**config.mk**
```make
export PLATFORM = asap7
export DESIGN_NAME = gobang_move_arbiter
export DESIGN_NICKNAME = d
export VERILOG_FILES = /design/src/rtl/gobang_move_arbiter.sv
export SDC_FILE = /design/constraint.sdc
export NUM_CORES = 2
export LEC_CHECK = 0
export ABC_AREA = 1
export BUFFER_PORTS_ARGS = -buffer_cell BUFx4_ASAP7_75t_R
export CORE_ASPECT_RATIO = 1.1
export CORE_MARGIN = 2.5
export CORE_UTILIZATION = 55
export CORNER = BC
export DETAILED_ROUTE_END_ITERATION = 10
export PLACE_DENSITY = 0.71
export REMOVE_ABC_BUFFERS = 1
export SKIP_LAST_GASP = 1
export SYNTH_ARGS = -nofsm -noshare
export SYNTH_HDL_FRONTEND = slang
export SYNTH_SLANG_ARGS = --single-unit
```
**constraint.sdc**
```tcl
# times in ps, capacitances in fF
create_clock -name clk -period 570 [get_ports clk]
set_clock_uncertainty 15 [all_clocks]
set_input_delay 85.5 -clock clk [delete_from_list [all_inputs] [get_ports clk]]
set_output_delay 85.5 -clock clk [all_outputs]
set_load 2 [all_outputs]
```
**src/rtl/gobang_move_arbiter.sv**
```systemverilog
// Single-write-port sequencer for the gobang board datapath: arbitrates player/AI
// moves, validates the target cell, and keeps a move-history stack for undo.
`timescale 1ns/1ps
module gobang_move_arbiter #(
  parameter int HIST_DEPTH = 225,
  parameter int CNT_W      = 8
) (
  input  logic             clk,
  input  logic             rst,
  input  logic             new_game,
  input  logic             p_req,
  input  logic [3:0]       p_i,
  input  logic [3:0]       p_j,
  input  logic             a_req,
  input  logic [3:0]       a_i,
  input  logic [3:0]       a_j,
  input  logic             undo_req,
  input  logic             crt_color,
  input  logic             cell_occupied,
  output logic [3:0]       look_i,
  output logic [3:0]       look_j,
  output logic             data_clr,
  output logic             data_write,
  output logic             data_erase,
  output logic [3:0]       write_i,
  output logic [3:0]       write_j,
  output logic             write_color,
  output logic             p_grant,
  output logic             a_grant,
  output logic             reject,
  output logic             undo_done,
  output logic             busy,
  output logic [CNT_W-1:0] move_count,
  output logic             last_valid,
  output logic [3:0]       last_i,
  output logic [3:0]       last_j
);

  typedef enum logic [2:0] {IDLE, CHECK, WRITE, CLEAR, UNDO} state_e;
  localparam logic ID_PLAYER = 1'b0;
  localparam logic ID_AI     = 1'b1;

  state_e           state, state_nxt;
  logic             pending_clr;
  logic             last_served;
  logic [3:0]       lat_i, lat_j;
  logic             lat_id, lat_color;
  logic [7:0]       stack [HIST_DEPTH];
  logic             stack_empty;
  logic [3:0]       top_i, top_j;
  logic             illegal;
  logic             pick_ai;

  assign stack_empty = (move_count == '0);
  assign {top_i, top_j} = stack_empty ? 8'h00 : stack[move_count - 1'b1];
  assign last_valid  = ~stack_empty;
  assign last_i      = top_i;
  assign last_j      = top_j;
  assign busy        = (state != IDLE);

  // Round-robin: on a tie, the side not served last wins.
  assign pick_ai = a_req & (~p_req | (last_served == ID_PLAYER));
  assign illegal = cell_occupied | (lat_i > 4'd14) | (lat_j > 4'd14) |
                   (move_count == CNT_W'(HIST_DEPTH));

  always_comb begin
    // NOTE: every combinational output gets a default first so no path infers a latch.
    state_nxt   = state;
    look_i      = '0;
    look_j      = '0;
    data_clr    = 1'b0;
    data_write  = 1'b0;
    data_erase  = 1'b0;
    write_i     = '0;
    write_j     = '0;
    write_color = 1'b0;
    p_grant     = 1'b0;
    a_grant     = 1'b0;
    reject      = 1'b0;
    undo_done   = 1'b0;
    unique case (state)
      IDLE: begin
        if (pending_clr)         state_nxt = CLEAR;
        else if (undo_req)       state_nxt = UNDO;
        else if (p_req || a_req) state_nxt = CHECK;
      end
      CHECK: begin
        look_i    = lat_i;
        look_j    = lat_j;
        reject    = illegal;
        state_nxt = illegal ? IDLE : WRITE;
      end
      WRITE: begin
        data_write  = 1'b1;
        write_i     = lat_i;
        write_j     = lat_j;
        write_color = lat_color;
        p_grant     = (lat_id == ID_PLAYER);
        a_grant     = (lat_id == ID_AI);
        state_nxt   = IDLE;
      end
      CLEAR: begin
        data_clr  = 1'b1;
        state_nxt = IDLE;
      end
      UNDO: begin
        if (stack_empty) begin
          reject = 1'b1;
        end else begin
          data_erase = 1'b1;
          write_i    = top_i;
          write_j    = top_j;
          undo_done  = 1'b1;
        end
        state_nxt = IDLE;
      end
      default: state_nxt = IDLE;
    endcase
  end

  always_ff @(posedge clk or negedge rst) begin
    if (!rst) begin
      state       <= IDLE;
      pending_clr <= 1'b0;
      last_served <= ID_AI;
      move_count  <= '0;
      lat_i       <= '0;
      lat_j       <= '0;
      lat_id      <= ID_PLAYER;
      lat_color   <= 1'b0;
    end else begin
      state <= state_nxt;
      // A pulse landing on the same edge as entering CLEAR is kept for another clear.
      if (new_game)
        pending_clr <= 1'b1;
      else if (state == IDLE && state_nxt == CLEAR)
        pending_clr <= 1'b0;
      if (state == IDLE && state_nxt == CHECK) begin
        lat_i     <= pick_ai ? a_i : p_i;
        lat_j     <= pick_ai ? a_j : p_j;
        lat_id    <= pick_ai ? ID_AI : ID_PLAYER;
        lat_color <= crt_color;
      end
      unique case (state)
        WRITE: begin
          move_count  <= move_count + 1'b1;
          last_served <= lat_id;
        end
        CLEAR: move_count <= '0;
        UNDO:  if (!stack_empty) move_count <= move_count - 1'b1;
        default: ;
      endcase
    end
  end

  // NOTE: the history RAM has no reset; move_count alone defines which entries are live.
  always_ff @(posedge clk) begin
    if (state == WRITE)
      stack[move_count] <= {lat_i, lat_j};
  end

endmodule

```
==> Word-level counts from Yosys, hierarchy flattened <==
Memory sizes are Yosys's and may differ from the RTL's.
Cells that the tools add are included.
{ "totals": {"ff_bits": 23, "ram_bits": 1800, "mem_count": 1} }
{ "classes": {"n_eq_ne": 8, "muxes": 29, "add_sub_neg": 2, "n_bitwise": 9, "n_lt_le_gt_ge": 2, "reduce_logical": 9} }
{ "mem_list": {"columns": ["memory", "words", "word_bits", "read_ports", "rd_ports_with_merged_regs", "wr", "line_no", "source"], "rows": [
  ["stack", 225, 8, 1, 0, 1, "48", "logic [7:0] stack [HIST_DEPTH];"]
]} }
{ "ops": {"columns": ["cell", "n"], "rows": [
  ["$mux 4", 6],
  ["$pmux 8 s3", 1],
  ["$mux 8", 2],
  ["$pmux 4 s2", 2],
  ["$mux 1", 12],
  ["$eq 3x2->1 const B", 3],
  ["$mux 3", 3],
  ["$add 8x1->8 const B", 1],
  ["$eq 8x8->1 const B", 1],
  ["$gt 4x4->1 const B", 2],
  ["$logic_not 8->1", 1],
  ["$sub 8x1->8 const B", 1],
  ["$eq 3x1->1 const B", 2],
  ["$pmux 3 s2", 1],
  ["$reduce_bool 3->1", 2],
  ["$not 1->1", 4],
  ["$or 1x1->1", 4],
  ["$eq 3x3->1 const B", 1],
  ["$logic_not 3->1", 1],
  ["$logic_and 1x1->1", 2],
  ["$mux 2", 1],
  ["$ne 2x2->1 const B", 1],
  ["$pmux 1 s2", 1],
  ["$reduce_and 2->1", 1],
  ["3 further kinds", 3]
]} }

==> Depth between registers and ports, before layout <==
{ "logic_depth": {"depth_word": 10, "ltp_mapped": 15} }

==> Least setup slack after synthesis <==
No wires, ideal clock.
{ "synth_timing": {"path_kind": "register -> output", "startpoint": "register move_count[2]", "endpoint": "output write_i[0]", "path_stages_with_launch": 13, "slack_ps": 203.8, "required_ps": 469.5, "arrival_ps": 265.7, "cell_sequence": "DFFASRHQNx1 INVx1 NOR2x2 AND2x4 XOR2x2 BUFx3 BUFx2 OAI21x1 AOI21x1 NOR2x1 NOR2x1 OAI21x1 OAI21x1"} }
{ "synth_via": {"elab_chain_cells": 5} }
{ "synth_rtl": {"columns": ["item", "line_no", "source"], "rows": [
  ["from (decl)", "33", "output logic [CNT_W-1:0] move_count,"],
  ["from (signal assigned)", "146", "move_count <= move_count + 1'b1;"],
  ["from (signal assigned)", "150", "UNDO: if (!stack_empty) move_count <= move_count - 1'b1;"],
  ["$sub 8x1->8", "55", "assign {top_i, top_j} = stack_empty ? 8'h00 : stack[move_count - 1'b1];"],
  ["$mem_v2 225x8", null, null],
  ["$mux 8", "55", null],
  ["$mux 4 *", "107", "if (stack_empty) begin"],
  ["$pmux 4 s2 *", "81", "unique case (state)"],
  ["to (decl)", "25", "output logic [3:0] write_i,"]
]} }
Every way passes the cells marked *; elsewhere a longest branch is shown, timed or not.

==> Final worst setup path <==
{ "layout_timing": {"startpoint": "register move_count[0]", "endpoint": "output write_j[0]"} }
{ "layout_via": {"elab_chain_cells": 5} }
{ "layout_rtl": {"columns": ["item", "line_no", "source"], "rows": [
  ["$sub 8x1->8", "55", null],
  ["$mem_v2 225x8", null, null],
  ["$mux 8", "55", null],
  ["$mux 4 *", "107", null],
  ["$pmux 4 s2 *", "81", null],
  ["to (decl)", "26", "output logic [3:0] write_j,"]
]} }
Marks and branches as above.

==> flow_results.org <==
** Place
- Area post-placement :: 1200 sq um
- At the end of routability-driven placement, the weighted congestion stood at 0.590.
- Number of port buffers :: 65
- Summed over all nets, the half-perimeter wirelength after detailed placement is 18.7 mm.
- Setup WS pre-CTS :: 55.3 ps

** Cells and area
- Number of inserted filler cells in the final layout :: 10.6k
- After routing the design area is 1260 sq um.
- The repair_antennas step left the layout with diodes totalling 0.
- Synth-to-Final Area Change :: 3.67%
- In the layout the commonest cells are 1800 x DFFHQNx1_ASAP7_75t_R, 1790 x NOR2x1_ASAP7_75t_R, 1628 x AO21x1_ASAP7_75t_R.
- Net count, final :: 8711
- The library cell used most frequently in the layout, excluding fill and tap cells, is DFFHQNx1_ASAP7_75t_R.
- Share of layout cells above drive strength 1 :: 9.41%

** Routing
- Once detail routing completed, the nets flagged for antenna violations numbered 0.
- For this run, design rule violations remaining after detail routing come to 0.
- Wirelength per Cell :: 3.19 um
- Drt first-iter violations :: 1494
- Vias per Instance :: 8.72
- The pre-antenna-repair detailed-routing pass consisted of 4 iterations.
- Total via count in the routed design :: 80.3k
- For this block, the routed nets add up to 29.4 mm of wire.

** Critical path
- Required time of the critical path :: 470 ps
- Largest driver fanout on the critical path :: 53
- Category of the worst setup path launch point :: flip-flop
- Broken down by cell family, the worst path's largest delay share belongs to compound AO/OA/AOI/OAI gates.
- Number of buffers and inverters on the critical path :: 3
- On the worst path, the slowest cell contributes a delay of 54 ps.
- Critical path class :: flip-flop to output port
- On the critical path, the stage with the largest delay is an instance of OAI22x1_ASAP7_75t_R.
- The critical path goes through NAND2x2 -> BUFx3 -> BUFx6f -> OAI22x1 -> OAI21x1 -> AOI21x1 -> OAI21x1 -> AOI21x1 -> NOR2x1 -> NOR2x1 -> OAI21x1 -> OAI21x1 -> BUFx4.
- Data arrives at the worst endpoint at 490 ps.
- Most prevalent standard cell on the critical path :: OAI21x1_ASAP7_75t_R
- Kind of end point of the critical path :: output port

** Logic synthesis
- Counting flops and latches in the post-synthesis netlist gives 1823.
- Synth Cell Area :: 1210 sq um
- Sequential cells were found to cover 44.0% of the synthesized design area.
- For this run, the number of Yosys warnings is 1.
- The average instance in the mapped netlist occupies 0.134 sq um.
- Gate count after technology mapping :: 9044
- Top FF cell, synth :: DFFHQNx1_ASAP7_75t_R
- Count of different cell masters after synthesis :: 33
- Of all flip-flops after synthesis, the portion carrying an async set or reset was 1.26%.

** Outcome
- The final reports fail on slew limit, setup timing.
- Outcome :: finished with violations

** STA
- The total count of hold-check failures in the final report is 0.
- Timing would allow up to 1690 MHz.
- Number of failing setup endpoints in the final timing report :: 16
- Least setup slack across all paths after layout :: -20.7 ps
- Transition time at the pin with the least slew margin :: 349 ps
- Total Neg Setup Slack :: -233 ps
- Final min period :: 591 ps
- Unrepaired setup endpoints after global routing :: yes
- Max-slew violations :: 37
- Of the available clock period, the critical path in the final layout requires 104%.
- Headroom to the max-slew limit came out at -9.12%.

** Floorplanning
- Number of rows created at floorplan :: 181
- Once the floorplan was initialized, standard cells occupied 55.5% of the core.
- Height of the die :: 54.2 um
- The floorplan step set the die width to 49.8 um.
- Total die area :: 2700 sq um
- Pin placement for this block handled 66 I/O pins.
- Area of the core region :: 2190 sq um

** Pwr
- In this run the power density over the cells is 17100 nW/um^2.
- Summed over all cells, the static leakage comes to 767 nW.
- Post-layout total power :: 21.5 mW
- Peak supply drop :: 0.0100 V

** Clock network
- TritonCTS built the clock tree.
- The root buffer cell chosen for the clock tree is BUFx16f_ASAP7_75t_R.
- For the worst-skew pair, the clock arrives at the later sink with an insertion delay of 87 ps.
- Clock transition at the registers of the reported paths :: 14 ps
- Clock tree buffer depth :: 3
- The tree built by TritonCTS fans out to 1823 sinks.
- The H-tree was split into 3 levels.
- Counting the buffers created by CTS gives 92.

** Global routing
- Total GRT Usage :: 12.5%
- The via count of the first global-routing pass is 68.5k.
- For this run, global-route usage on M2 was measured as 30.3%.
- For this run, global-route usage on M3 was measured as 25.8%.
- The first global-routing pass estimated 42.5 mm of wire.
- Layer with the highest usage :: M2
- The total overflow left after global routing is 0.
- Entering global routing, the biggest net connects 84 pins.
- Global routing used 2.82% of the available M4 tracks.

** Worst hold path
- The path class of the tightest hold or removal check is input port to flip-flop.

** Flow run
- Max-cap violations in this run came to 0.
[logic make-up after synthesis]
| family | share of synthesized area [%] |
|---|---|
| compound gates | 31.9 |
| xor+xnor | 0.0926 |
| buf+inv | 6.81 |
| other cells | 0.00361 |
| simple gates | 17.1 |
| flops | 44.0 |
[flip-flops by register name (all words and copies together), names as in the netlist]
signal,flops
last_served,1
lat_color,1
lat_i,4
lat_id,1
lat_j,4
move_count,8
pending_clr,1
stack,1800
state,3
[where the power goes]
| part | switching [mW] | internal, mW | total, mW |
|---|---|---|---|
| logic | 7.22 | 4.00 | 11.2 |
| clock network | 1.77 | 2.69 | 4.46 |
| registers | 0.336 | 5.52 | 5.86 |
[timing repair]
| item | CTS | global route |
|---|---|---|
| hold endpoints to repair | 26 | 0 |
| setup buffers | 17 | 19 |
| pin swaps | 7 | 56 |
| gates resized for setup | 35 | 32 |
| gates cloned | 2 | 4 |
| setup endpoints to repair | 16 | 16 |
| hold buffers | 6 | 0 |
[path summary, 6_finish.rpt]
| path | to | depth (start not counted) | from | slack [ps] |
|---|---|---|---|---|
| max in group asynchronous | last_served | 3 | rst | 469 |
| worst max register to register | stack[71][2] | 8 | move_count[0] | 80 |
| worst min register to register | last_served | 1 | last_served | 26 |
| worst max-delay path | write_j[0] | 13 | move_count[0] | -21 |
| min in group asynchronous | lat_i[3] | 3 | rst | 26 |
| worst min-delay path | lat_color | 3 | crt_color | 14 |
[layer usage]
metal / vias up / routed length, um
M7: - / 0
M6: 0 / 3
M4: 322 / 3300
M3: 4883 / 14300
M5: 2 / 555
M2: 45400 / 11200
M1: 29700 / -
[synthesized netlist by cell type (5+ instances only)]
cell | instances | area, sq um
AND2x2_ASAP7_75t_R | 41 | 3.59
AND3x1_ASAP7_75t_R | 81 | 7.09
AO21x1_ASAP7_75t_R | 1628 | 142
AO22x1_ASAP7_75t_R | 64 | 8.40
AO32x1_ASAP7_75t_R | 5 | 0.583
AOI21x1_ASAP7_75t_R | 209 | 24.4
AOI22x1_ASAP7_75t_R | 179 | 26.1
BUFx2_ASAP7_75t_R | 703 | 51.2
BUFx3_ASAP7_75t_R | 68 | 5.95
DFFASRHQNx1_ASAP7_75t_R | 23 | 8.72
DFFHQNx1_ASAP7_75t_R | 1800 | 525
INVx1_ASAP7_75t_R | 542 | 23.7
INVx2_ASAP7_75t_R | 7 | 0.408
NAND2x1_ASAP7_75t_R | 372 | 32.5
NOR2x1_ASAP7_75t_R | 1792 | 157
NOR3x1_ASAP7_75t_R | 42 | 6.74
OA21x2_ASAP7_75t_R | 250 | 25.5
OA22x2_ASAP7_75t_R | 25 | 3.65
OAI21x1_ASAP7_75t_R | 570 | 66.5
OAI22x1_ASAP7_75t_R | 616 | 89.8
XOR2x2_ASAP7_75t_R | 7 | 1.12
[layout make-up]
cell class	count	area, sq um	share of cell area (%)
clock inverters	29	2.81	0.224
well taps	453	13.2	1.05
clock buffers	139	50.8	4.04
flip-flops and latches	1823	534	42.5
inverters	549	24.6	1.96
tie cells	23	1.01	0.0800
multi-input cells	5893	597	47.5
repair inverters	1	0.0875	0.00696
repair buffers	304	33.8	2.69
[tightest hold or removal path, stage by stage]
cell and delay [ps]:
BUFx2_ASAP7_75t_R 11, BUFx4_ASAP7_75t_R 17, AO21x1_ASAP7_75t_R 15
[metrics by stage]
step           cells  hold slack [ps]  utilization, %
4_1_cts         9190            0.614            57.4
6_report        9214             14.1            57.5
3_3_place_gp    8997             24.2            54.7
2_1_floorplan   8285             22.6               -
5_1_grt         9214             11.5            57.5
3_5_place_dp    8997             25.5            54.7
(Power assumes the default switching activity.)
